$ cat src/rtl/didactic_apb_requester.sv
// Single-outstanding APB requester: request/response handshake in, APB transfer out.
// Optional ACCESS-phase timeout is built when APB_REQ_TIMEOUT_EN is defined.
//
// state  | meaning
// IDLE   | ready for a request, no APB activity
// SETUP  | psel high, penable low, address phase
// ACCESS | psel and penable high, waiting for pready (or timeout)
// RESP   | response held on rsp_* until rsp_ready_i
module didactic_apb_requester #(
  parameter int unsigned ApbAddrWidth  = 32'd12,
  parameter int unsigned ApbDataWidth  = 32'd32,
  parameter int unsigned TimeoutCycles = 16'd255
) (
  input  logic                    clk_i,
  input  logic                    rst_ni,
  input  logic                    req_valid_i,
  output logic                    req_ready_o,
  input  logic                    req_write_i,
  input  logic [ApbAddrWidth-1:0] req_addr_i,
  input  logic [ApbDataWidth-1:0] req_wdata_i,
  output logic                    rsp_valid_o,
  input  logic                    rsp_ready_i,
  output logic [ApbDataWidth-1:0] rsp_rdata_o,
  output logic                    rsp_err_o,
  output logic                    psel_o,
  output logic                    penable_o,
  output logic                    pwrite_o,
  output logic [ApbAddrWidth-1:0] paddr_o,
  output logic [ApbDataWidth-1:0] pwdata_o,
  input  logic                    pready_i,
  input  logic                    pslverr_i,
  input  logic [ApbDataWidth-1:0] prdata_i
);

  typedef enum logic [1:0] {IDLE, SETUP, ACCESS, RESP} state_t;

  state_t                  state_q, state_d;
  logic                    write_q;
  logic [ApbAddrWidth-1:0] addr_q;
  logic [ApbDataWidth-1:0] wdata_q;
  logic [ApbDataWidth-1:0] rdata_q;
  logic                    err_q;
  logic                    timeout;

  if (TimeoutCycles < 1 || TimeoutCycles > 65535) begin : g_bad_timeout
    $error("TimeoutCycles must be in 1..65535");
  end

`ifdef APB_REQ_TIMEOUT_EN
  localparam logic [15:0] TimeoutLoad = 16'(TimeoutCycles - 1);

  logic [15:0] cnt_q;

  // Down-counter loaded in SETUP; terminal count marks the last allowed ACCESS cycle.
  always_ff @(posedge clk_i or negedge rst_ni) begin
    if (!rst_ni) begin
      cnt_q <= '0;
    end else if (state_q == SETUP) begin
      cnt_q <= TimeoutLoad;
    end else if (state_q == ACCESS && cnt_q != '0) begin
      cnt_q <= cnt_q - 16'd1;
    end
  end

  assign timeout = (state_q == ACCESS) && !pready_i && (cnt_q == '0);
`else
  assign timeout = 1'b0;
`endif

  always_ff @(posedge clk_i or negedge rst_ni) begin
    if (!rst_ni) begin
      state_q <= IDLE;
    end else begin
      state_q <= state_d;
    end
  end

  always_comb begin
    state_d = state_q;
    case (state_q)
      IDLE:    if (req_valid_i) state_d = SETUP;
      SETUP:   state_d = ACCESS;
      ACCESS:  if (pready_i || timeout) state_d = RESP;
      RESP:    if (rsp_ready_i) state_d = IDLE;
      default: state_d = IDLE;
    endcase
  end

  always_ff @(posedge clk_i or negedge rst_ni) begin
    if (!rst_ni) begin
      write_q <= 1'b0;
      addr_q  <= '0;
      wdata_q <= '0;
      rdata_q <= '0;
      err_q   <= 1'b0;
    end else begin
      if (state_q == IDLE && req_valid_i) begin
        write_q <= req_write_i;
        addr_q  <= req_addr_i;
        wdata_q <= req_wdata_i;
      end
      if (state_q == ACCESS) begin
        // pready wins over a timeout landing in the same cycle
        if (pready_i) begin
          rdata_q <= write_q ? '0 : prdata_i;
          err_q   <= pslverr_i;
        end else if (timeout) begin
          rdata_q <= '0;
          err_q   <= 1'b1;
        end
      end
    end
  end

  assign req_ready_o = (state_q == IDLE);
  assign psel_o      = (state_q == SETUP) || (state_q == ACCESS);
  assign penable_o   = (state_q == ACCESS);
  assign rsp_valid_o = (state_q == RESP);
  assign pwrite_o    = write_q;
  assign paddr_o     = addr_q;
  assign pwdata_o    = wdata_q;
  assign rsp_rdata_o = rdata_q;
  assign rsp_err_o   = err_q;

endmodule

$ cat config.mk
export PLATFORM = ihp-sg13g2
export DESIGN_NAME = didactic_apb_requester
export DESIGN_NICKNAME = d
export VERILOG_FILES = /design/src/rtl/didactic_apb_requester.sv
export SDC_FILE = /design/constraint.sdc
export NUM_CORES = 1
export LEC_CHECK = 0
export BUFFER_PORTS_ARGS = -buffer_cell sg13g2_buf_2
export CORE_MARGIN = 17
export CORE_UTILIZATION = 30
export CTS_BUF_LIST = sg13g2_buf_4 sg13g2_buf_8 sg13g2_buf_16
export DETAILED_ROUTE_END_ITERATION = 8
export PLACE_DENSITY_LB_ADDON = 0.2
export SYNTH_ARGS = -nofsm -noshare
export SYNTH_HDL_FRONTEND = slang
export SYNTH_SLANG_ARGS = --single-unit
export TNS_END_PERCENT = 100
$ cat constraint.sdc
create_clock -name clk_i -period 1.34 [get_ports clk_i]
set_clock_uncertainty 0.2 [all_clocks]
set_input_delay 0.134 -clock clk_i [delete_from_list [all_inputs] [get_ports clk_i]]
set_output_delay 0.134 -clock clk_i [all_outputs]
set_load 0.02 [all_outputs]
After elaboration in Yosys (flattened, before gate mapping)
Index checks and enable logic that the tools add are counted.
{"block": "op_classes", "eq_ne": 6, "n_mux": 7, "reduce_logical": 5}
{"operator": "$mux 32", "n": 2}
{"operator": "$pmux 2 s4", "n": 1}
{"operator": "$mux 2", "n": 3}
{"operator": "$eq 2x2->1 const B", "n": 2}
{"operator": "$ne 2x1->1 const B", "n": 2}
{"operator": "$reduce_and 3->1", "n": 1}
{"operator": "$eq 2x1->1 const B", "n": 1}
{"operator": "$logic_not 2->1", "n": 1}
{"operator": "$ne 2x2->1 const B", "n": 1}
{"operator": "$reduce_and 2->1", "n": 1}
{"operator": "$logic_and 1x1->1", "n": 1}
{"operator": "$logic_or 1x1->1", "n": 1}
{"operator": "$mux 1", "n": 1}
{"block": "word_totals", "ff_bits": 80, "input_bits": 83}

Longest topological paths before layout
Gate-level depths: netlist of the first run.
{"block": "depth", "ltp_word": 3, "ltp_mapped": 5, "mapped_depth_nobuf": 3}

Worst setup path before layout of the first run
No wires, ideal clock.
{"block": "synth_path", "path_type": "register to register", "start": "register state_q[0]", "end": "register write_q (netlist: pwrite_o)", "setup_ns": 0.119, "arrival_ns": 0.750, "path_slack_ns": 0.272, "stages_incl_launch_ff": 6, "synth_period_minus_slack_ns": 1.068, "cell_sequence": "dfrbpq_1 > nor2_2 > nand2_2 > buf_8 > buf_16 > mux2_1"}
{"block": "synth_via", "elab_chain_cells": 2}
{"item": "start: declaration", "line": "37", "rtl": "state_t state_q, state_d;"}
{"item": "start signal: assignment", "line": "74", "rtl": "state_q <= state_d;"}
{"item": "$logic_not 2->1"}
{"item": "net req_ready_o", "line": "17", "rtl": "output logic req_ready_o,"}
{"item": "$logic_and 1x1->1", "line": "97", "rtl": "if (state_q == IDLE && req_valid_i) begin"}
{"item": "end signal: assignment", "line": "98", "rtl": "write_q <= req_write_i;"}
{"item": "end: declaration", "line": "38", "rtl": "logic write_q;"}
The timed path passes the listed nets, and every way through them passes these cells.
A chain may end at the register's enable or synchronous reset.

Worst setup path in the final report of the first run
{"block": "layout_path", "start": "register state_q[0]", "end": "register state_q[0]"}
{"block": "layout_via", "elab_chain_cells": 3, "elab_cells_between_ends": 9, "classes_between": "6 x eq/ne; 1 x mux; 2 x reduce/logical"}
{"item": "$eq 2x2->1 / $logic_not 2->1 (equally long branches)", "line": "80", "rtl": "case (state_q)"}
{"item": "$ne 2x1->1 (no source line) / $ne 2x2->1 (equally long branches)"}
{"item": "$reduce_and 3->1 (no source line)"}
Parallel ways exist; a longest one is shown, timed or not.

==> impl_metrics.ini, run 1 <==
[yosys]
synth_cell_types = 18
yosysWarnings = 1
ys_seq_elements = 80
syn_inst = 248
synth_commonest_cells = dfrbpq_1, mux2_1, o21ai_1
synthTopCellsByArea = dfrbpq_1, mux2_1, o21ai_1
synth_top_area_share_pct = 65.5
postSynthAreaPerCell_um2 = 24.1
synth-main-ff-cell = dfrbpq_1
syn-cell-area_um2 = 5990
synth_most_common_cell = dfrbpq_1
syn-num-nets = 331
yosys.area.top_type = dfrbpq_1
ys_seq_area_share_pct = 65.5

[timing]
clock.fmax_ghz = 0.816
rsz0062_at_grt = false
slew_viol_final = 0
hold_viol = 0
setup_tns_ns = 0
worstMarginPinSlew_ns = 0.219
setup_viol = 0
min_period_ns = 1.23
fin_crit_sh_pct = 91.4
slew-limit-headroom_pct = 91.3
fanout_violations = 1

[worst_setup_path]
r2r_slack_ns = 0.11
rr_worst_depth = 4
cpPeakStageDelay_ns = 0.38
cp-end-kind = flip-flop
crit_chain = nor2_2, nand2_2, o21ai_1, dlygate4sd3_1
crit_type = flip-flop to flip-flop
worst_ep_required_time_ns = 1.31
r2r-end = state_q[0]
regToRegStartpoint = state_q[0]
arrival_ns = 1.19
path_max_fanout = 7
start_kind = flip-flop
slowest_stage = dlygate4sd3_1

[run_status]
status = finished with violations
failed_checks = max-fanout violations

[power_and_ir_drop]
p_leak_nw = 689
pwr_density_cell_nw_per_um2 = 1150
finalPower_mw = 11.1
vdd_drop_max_mv = 11.6

[global_routing]
grt_max_degree = 17
grt_pass1_vias = 3019
grt.total_usage_pct = 6.13
grt_overflow = 0
grt_pass1_wl_mm = 20.8
antenna_found_initial = 0

[placement]
place_area_um2 = 7530
port_buffers = 164
dp_hpwl_mm = 10.8
place_congestion = 0.526
placed_cells = 436

[hold_path]
hp-start = rsp_rdata_o[13]
hold_path_end = rsp_rdata_o[13]
hold_path.class = flip-flop to flip-flop
min_path_cells = 2

[floorplan]
n_tap_cell = 0
start_util_pct = 31.3
dieHeight_um = 175
die-area_um2 = 30700
num_rows = 36
io_pins = 165
coreArea_um2 = 19100
die_w_um = 175

[clock_network]
cts.path.max_buffers = 2
numCtsBuffers = 17
clk_latency_ns = 0.28
clk_pin_slew_ns = 0.03
clock_sinks = 80
cts_tree = built
htreeDepth = 4
cts_setup_buffers = 0
cts-root-buf = buf_8

[finish]
multi_input_area_um2 = 1750
stdcell_area_um2 = 9640
final_nets = 621
antenna_cells = 0
drive_gt1_share_pct = 37.5
final_cells = 536
final_core_util_pct = 50.4
area_growth_pct = 61.0
seqCellArea_um2 = 3920
fillers = 1063

[detailed_routing]
routed-wl-metal4_um = 34
viasPerCell = 4.92
route.detailed.drc = 0
ant_nets = 0
drtIter0Drc = 83
wl_per_cell_um = 26.1
vias = 2635
first_pass_iters = 4
wl_metal2_mm = 8.42
wl_mm = 14.0
wl_metal3_mm = 5.52

[job]
maxCapViolations = 0
-- how the worst max path moves through the flow --
stage,from,to,slack (ns)
2_1_floorplan,state_q[0],pwrite_o,0.27
4_1_cts,pwrite_o,pwrite_o,0.02
5_1_grt,state_q[0],state_q[0],0.02
3_3_place_gp,state_q[0],rsp_rdata_o[23],0.20
3_5_place_dp,state_q[0],pwdata_o[14],0.14
6_report,state_q[0],state_q[0],0.11
-- sequential cells by signal, indices dropped and copies added (netlist names) --
signal,flops
rsp_err_o,1
rsp_rdata_o,32
pwdata_o,32
paddr_o,12
state_q,2
pwrite_o,1
-- where the power goes --
group / internal, mW / total [mW] / switching (mW)
logic: 1.64 / 3.29 / 1.65
clock network: 1.78 / 2.51 / 0.724
registers: 4.88 / 5.29 / 0.410
-- cell type report --
| type | instances | area share, % |
|---|---|---|
| Sequential cell | 80 | 40.7 |
| Clock buffer | 17 | 7.77 |
| Inverter | 1 | 0.0565 |
| Multi-Input combinational cell | 152 | 18.1 |
| Timing Repair Buffer | 286 | 33.4 |
-- cells by family (layout without fill, tap and decap cells) --
family	after synthesis	count (layout)	share of synthesized area, %
multiplexers	46	46	13.9
AND/OR/NAND/NOR	70	70	9.70
XOR/XNOR	1	1	0.242
buffers and inverters	16	304	5.36
flip-flops	80	80	65.5
AO/OA/AOI/OAI	35	35	5.30
-- worst max-delay path, delay by kind of cell, from the launching register on --
family	cells	cell delay, ns
AOI/OAI and AO/OA	1	0.06
DFF	1	0.22
buffers and inverters	1	0.38
and+or+nand+nor	2	0.25
-- cells in the final DEF (no fill, tap or decap), types with 3 or more instances in the layout --
cell	Yosys	final
buf_1	4	22
buf_16	4	16
buf_2	1	175
buf_4	5	3
buf_8	1	4
dfrbpq_1	80	79
dlygate4sd3_1	0	83
mux2_1	46	46
nand2_1	33	33
nand2b_1	32	32
o21ai_1	34	34
-- per-stage QoR --
stage	hold slack, ns	setup WS [ns]
finish	0.0790	0.115
global route	0.0977	0.0197
CTS	0.0836	0.0167
detailed placement	0.0760	0.143
global placement	0.0719	0.197
floorplan	0.00891	0.272
-- routing by layer --
metal	vias up	share of wire, %	GRT usage [%]
Metal3	11	40	9.16
Metal5	-	0	0
Metal1	1472	-	-
Metal2	1152	60	16.2
Metal4	0	0.24	0
-- timing repair --
action | CTS | global route
resized for setup | 0 | 1
hold buffers | 83 | 0
endpoints found under the hold margin | 85 | 0
endpoints found under the setup margin | 0 | 1
Power figures use the tool's default switching activity.
==> run 2, diff against run 1 <==
--- a/config.mk
+++ b/config.mk
@@ -10,7 +10,7 @@
 export CORE_UTILIZATION = 30
 export CTS_BUF_LIST = sg13g2_buf_4 sg13g2_buf_8 sg13g2_buf_16
 export DETAILED_ROUTE_END_ITERATION = 8
-export PLACE_DENSITY_LB_ADDON = 0.2
+export PLACE_DENSITY = 0.65
 export SYNTH_ARGS = -nofsm -noshare
 export SYNTH_HDL_FRONTEND = slang
 export SYNTH_SLANG_ARGS = --single-unit
==> run 2 against run 1 <==
  * The run still ends with max-fanout violations unresolved
  * Hold slack improved by 0.0036 ns
  * Total power rose by 0.69%
  * Sequential power barely moved
  * Register-to-register slack got worse by 0.02 ns
  * Final area rose by 0.30%
  * Utilization rose by 0.15 points
  * Cell count rose by 0.56%
  * Sequential cell count did not move
  * Critical path type unchanged
  * Largest power group unchanged
  * Die area did not move
  * Non-clock buffer count rose by 3
  * Wire length rose by 6.8%
==> impl_metrics.ini, run 2 (synthesized netlist as in run 1, its figures left out) <==
[run_status]
status = finished with violations
failed_checks = max-fanout violations

[worst_setup_path]
arrival_ns = 1.22
r2r_slack_ns = 0.09
worst_ep_required_time_ns = 1.31
crit_type = flip-flop to flip-flop
cp-end-kind = flip-flop
start_kind = flip-flop
r2r-end = state_q[0]
regToRegStartpoint = state_q[0]
path_max_fanout = 7
rr_worst_depth = 4
critPathLaunch = state_q[0]

[global_routing]
grt.total_usage_pct = 6.50
antenna_found_initial = 0
grt_overflow = 0
grt_pass1_vias = 3027
grt_max_degree = 17
grt_pass1_wl_mm = 22.3

[finish]
final_nets = 624
area_growth_pct = 61.5
antenna_cells = 0
final_common_cell = buf_2
final_cell_mix = buf_2, dlygate4sd3_1, dfrbpq_1
drive_gt1_share_pct = 37.5

[placement]
dp_hpwl_mm = 10.8
dpl_worst_slack_ns = 0.126
place_congestion = 0.555
port_buffers = 164

[detailed_routing]
wl_mm = 14.9
drtIter0Drc = 93
viasPerCell = 5.09
route.detailed.drc = 0
ant_nets = 0
first_pass_iters = 4
vias = 2743
wl_per_cell_um = 27.7

[timing]
hold_viol = 0
slew-limit-headroom_pct = 91.7
rsz0062_at_grt = false
clock.fmax_ghz = 0.801
min_period_ns = 1.25
setup_slack_ns = 0.0913
worstMarginPinSlew_ns = 0.208
setup_viol = 0
fin_crit_sh_pct = 93.2
setup_tns_ns = 0
slew_viol_final = 0
fanout_violations = 1

[hold_path]
hold_path_end = rsp_rdata_o[20]
hp-start = rsp_rdata_o[20]
min_path_cells = 2
hold_path.class = flip-flop to flip-flop

[clock_network]
cts.path.max_buffers = 2
numCtsBuffers = 17
clk_pin_slew_ns = 0.03
clk_latency_ns = 0.29
clock_sinks = 80
htreeDepth = 4
cts-root-buf = buf_8
cts_tree = built

[power_and_ir_drop]
p_leak_nw = 696
p_seq_share_pct = 47.5
switchingPower_mw = 2.86
pwr_density_cell_nw_per_um2 = 1150
clockPowerShare_pct = 22.6
swShare_pct = 25.6
p_int_mw = 8.30
vdd_drop_max_mv = 14.2
power_frac_comb_pct = 29.9

[floorplan]
die-area_um2 = 30700
n_tap_cell = 0
io_pins = 165
start_util_pct = 31.3
coreArea_um2 = 19100
dieHeight_um = 175
num_rows = 36
die_w_um = 175

[job]
maxCapViolations = 0
==> run 2: per-layer routing <==
metal | global-route usage (%) | wire, um
Metal5 | 0 | 2
Metal4 | 0 | 14
Metal3 | 9.38 | 5900
Metal2 | 17.6 | 9010
==> run 2: layout make-up <==
cell class,instances,area (um^2)
fillers,1021,9470
flip-flops and latches,80,3920
repair buffers,289,3250
multi-input cells,152,1750
clock buffers,17,749
inverters,1,5.44
==> run 2: metrics by stage <==
step                area (um^2)  utilization, %  cells  hold WS [ns]  power [mW]
floorplan                  5990               -    248       0.00891        7.14
global placement           7550            39.4    437        0.0705        8.45
detailed placement         7550            39.4    437        0.0775        8.50
CTS                        9650            50.4    537        0.0856        11.2
global route               9670            50.5    539        0.0969        11.6
finish                     9670            50.5    539        0.0827        11.2
==> run 2: worst max-delay path by stage <==
stage / to / slack [ns] / cells after the start
floorplan: pwrite_o / 0.27 / 5
finish: state_q[0] / 0.09 / 4
global placement: pwdata_o[2] / 0.17 / 5
detailed placement: pwdata_o[5] / 0.13 / 5
global route: state_q[0] / 0.02 / 4
CTS: state_q[0] / 0.08 / 4
==> run 2: repair_timing <==
item,4_1_cts,5_1_grt
setup buffers,0,2
resized for setup,0,0
hold endpoints to repair,87,0
hold buffers,83,0
setup endpoints to repair,0,1
==> run 2: worst max-delay path: stages, from the launching register on <==
cell and delay, ns:
dfrbpq_1 0.23, nor2_2 0.13, nand2_2 0.14, o21ai_1 0.06, dlygate4sd3_1 0.38
==> run 2: power groups by stage <==
stage / clock network (mW) / registers [mW] / logic, mW
floorplan: 0 / 5.88 / 1.26
global placement: 0 / 5.31 / 3.14
detailed placement: 0 / 5.32 / 3.18
CTS: 2.57 / 5.31 / 3.34
global route: 2.66 / 5.40 / 3.58
finish: 2.53 / 5.30 / 3.33
==> run 3, diff against run 2 <==
--- a/config.mk
+++ b/config.mk
@@ -5,12 +5,12 @@
 export SDC_FILE = /design/constraint.sdc
 export NUM_CORES = 1
 export LEC_CHECK = 0
-export BUFFER_PORTS_ARGS = -buffer_cell sg13g2_buf_2
 export CORE_MARGIN = 17
 export CORE_UTILIZATION = 30
 export CTS_BUF_LIST = sg13g2_buf_4 sg13g2_buf_8 sg13g2_buf_16
 export DETAILED_ROUTE_END_ITERATION = 8
-export PLACE_DENSITY = 0.65
+export DONT_BUFFER_PORTS = 1
+export PLACE_DENSITY = 0.55
 export SYNTH_ARGS = -nofsm -noshare
 export SYNTH_HDL_FRONTEND = slang
 export SYNTH_SLANG_ARGS = --single-unit
==> run 3 against run 2 <==
  * First-iteration DRC count down 28%
  * Hold slack got worse by 0.34 ns
  * Final area decreased by 17%
  * Sequential share of layout area grew 8.1 points
  * Register-to-register slack worse by 0.04 ns
  * Wire length is 13% lower
  * The run ends with negative hold slack, max-fanout violations unresolved
  * Worst setup slack worse by 0.045 ns
  * Combinational power down 50%
  * Non-clock buffer count fell by 174
  * Fmax shrank 3.4%
  * Cell count is 32% lower
  * Sequential power increased by 16%
==> impl_metrics.ini, run 3 (synthesized netlist as in run 1, its figures left out) <==
[global_routing]
metal2_usage_pct = 15.1
grt_pass1_vias = 2400
grt_overflow = 0
grt_max_degree = 81
grtUsagemetal3_pct = 8.89
grt_busiest_layer = Metal2
gr-usage-metal4_pct = 0
grt.total_usage_pct = 5.82
antenna_found_initial = 0
grt_pass1_wl_mm = 19.3

[timing]
fanout_violations = 1
whs_ns = -0.254
setup_tns_ns = 0
fin_crit_sh_pct = 96.5
slew_viol_final = 0
slew-limit-headroom_pct = 89.1
min_period_ns = 1.29
hold_viol = 80
setup_slack_ns = 0.0467
clock.fmax_ghz = 0.773
rsz0062_at_grt = false
worstMarginPinSlew_ns = 0.274
setup_viol = 0

[job]
maxCapViolations = 0

[finish]
final_nets = 450
seqCellArea_um2 = 3920
drive_gt1_share_pct = 7.67
final_common_cell = dlygate4sd3_1
multi_input_area_um2 = 1750
antenna_cells = 0
final_cell_mix = dlygate4sd3_1, dfrbpq_1, mux2_1
area_growth_pct = 34.7
fillers = 1101

[detailed_routing]
viasPerCell = 5.82
ant_nets = 0
route.detailed.drc = 0
wl_mm = 12.9
drtIter0Drc = 67
first_pass_iters = 4
wl_per_cell_um = 35.4
vias = 2125

[placement]
dp_hpwl_mm = 9.15
dpl_worst_slack_ns = 0.143
port_buffers = 0
place_congestion = 0.542

[worst_setup_path]
start_kind = flip-flop
r2r_slack_ns = 0.05
crit_type = flip-flop to flip-flop
cp-end-kind = flip-flop
arrival_ns = 1.26
worst_ep_required_time_ns = 1.31
path_max_fanout = 7

[floorplan]
die-area_um2 = 30700
n_tap_cell = 0
die_w_um = 175
start_util_pct = 31.3
io_pins = 165
num_rows = 36
dieHeight_um = 175
coreArea_um2 = 19100

[clock_network]
clock_sinks = 80
htreeDepth = 4
cts-root-buf = buf_8
clk_latency_ns = 0.29
cts.path.max_buffers = 2
cts_tree = built
ctsHoldBuffers = 84
cts_setup_buffers = 0
clk_pin_slew_ns = 0.03
numCtsBuffers = 17

[power_and_ir_drop]
pwr_density_cell_nw_per_um2 = 1280
p_leak_nw = 769
vdd_drop_max_mv = 9.09

[run_status]
status = finished with violations
failed_checks = negative hold slack, max-fanout violations

[hold_path]
hold_path.class = primary input to async pin
## run 3: metrics by stage
stage | std cells | hold slack [ns] | utilization [%] | instance area (um^2) | power (mW)
finish | 365 | -0.254 | 42.1 | 8060 | 10.3
global route | 365 | -0.258 | 42.1 | 8060 | 10.8
CTS | 365 | -0.253 | 42.1 | 8060 | 10.4
detailed placement | 264 | 0.0158 | 31.0 | 5940 | 7.63
global placement | 264 | 0.0133 | 31.0 | 5940 | 7.60
floorplan | 248 | 0.00891 | - | 5990 | 7.14
## run 3: routing by layer
| layer | up-vias | wire [um] |
|---|---|---|
| Metal4 | 0 | 49 |
| Metal3 | 10 | 5450 |
| Metal1 | 1136 | - |
| Metal5 | - | 0 |
| Metal2 | 979 | 7420 |
## run 3: final cells by class
type,instances,share of cell area (%)
flip-flops and latches,80,48.6
multi-input cells,152,21.7
repair buffers,115,20.3
clock buffers,17,9.29
inverters,1,0.0675
## run 3: where the power goes
group          internal (mW)  switching, mW  total (mW)
Sequential              4.89           1.23        6.13
Clock                   1.78          0.751        2.53
Combinational           1.01          0.637        1.65
## run 3: worst paths after layout
kind                            startpoint              end  cells past startpoint
max                             state_q[0]      pwdata_o[4]                      5
min                                 rst_ni     pwdata_o[25]                      0
max reg2reg                     state_q[0]      pwdata_o[4]                      5
min reg2reg                rsp_rdata_o[20]  rsp_rdata_o[20]                      2
max in group asynchronous           rst_ni  rsp_rdata_o[31]                      0
min in group clk_i             rsp_ready_i       state_q[1]                      2
## run 3: repair_timing
| item | in CTS | in global routing |
|---|---|---|
| endpoints found under the setup margin | 0 | 3 |
| gates resized for setup | 0 | 2 |
| hold endpoints to repair | 160 | 80 |
## run 3: critical path, cell delays in order (launching register included)
cell	delay, ns
dfrbpq_2	0.21
nor2_2	0.08
nand2_2	0.08
buf_8	0.09
mux2_1	0.13
dlygate4sd3_1	0.38
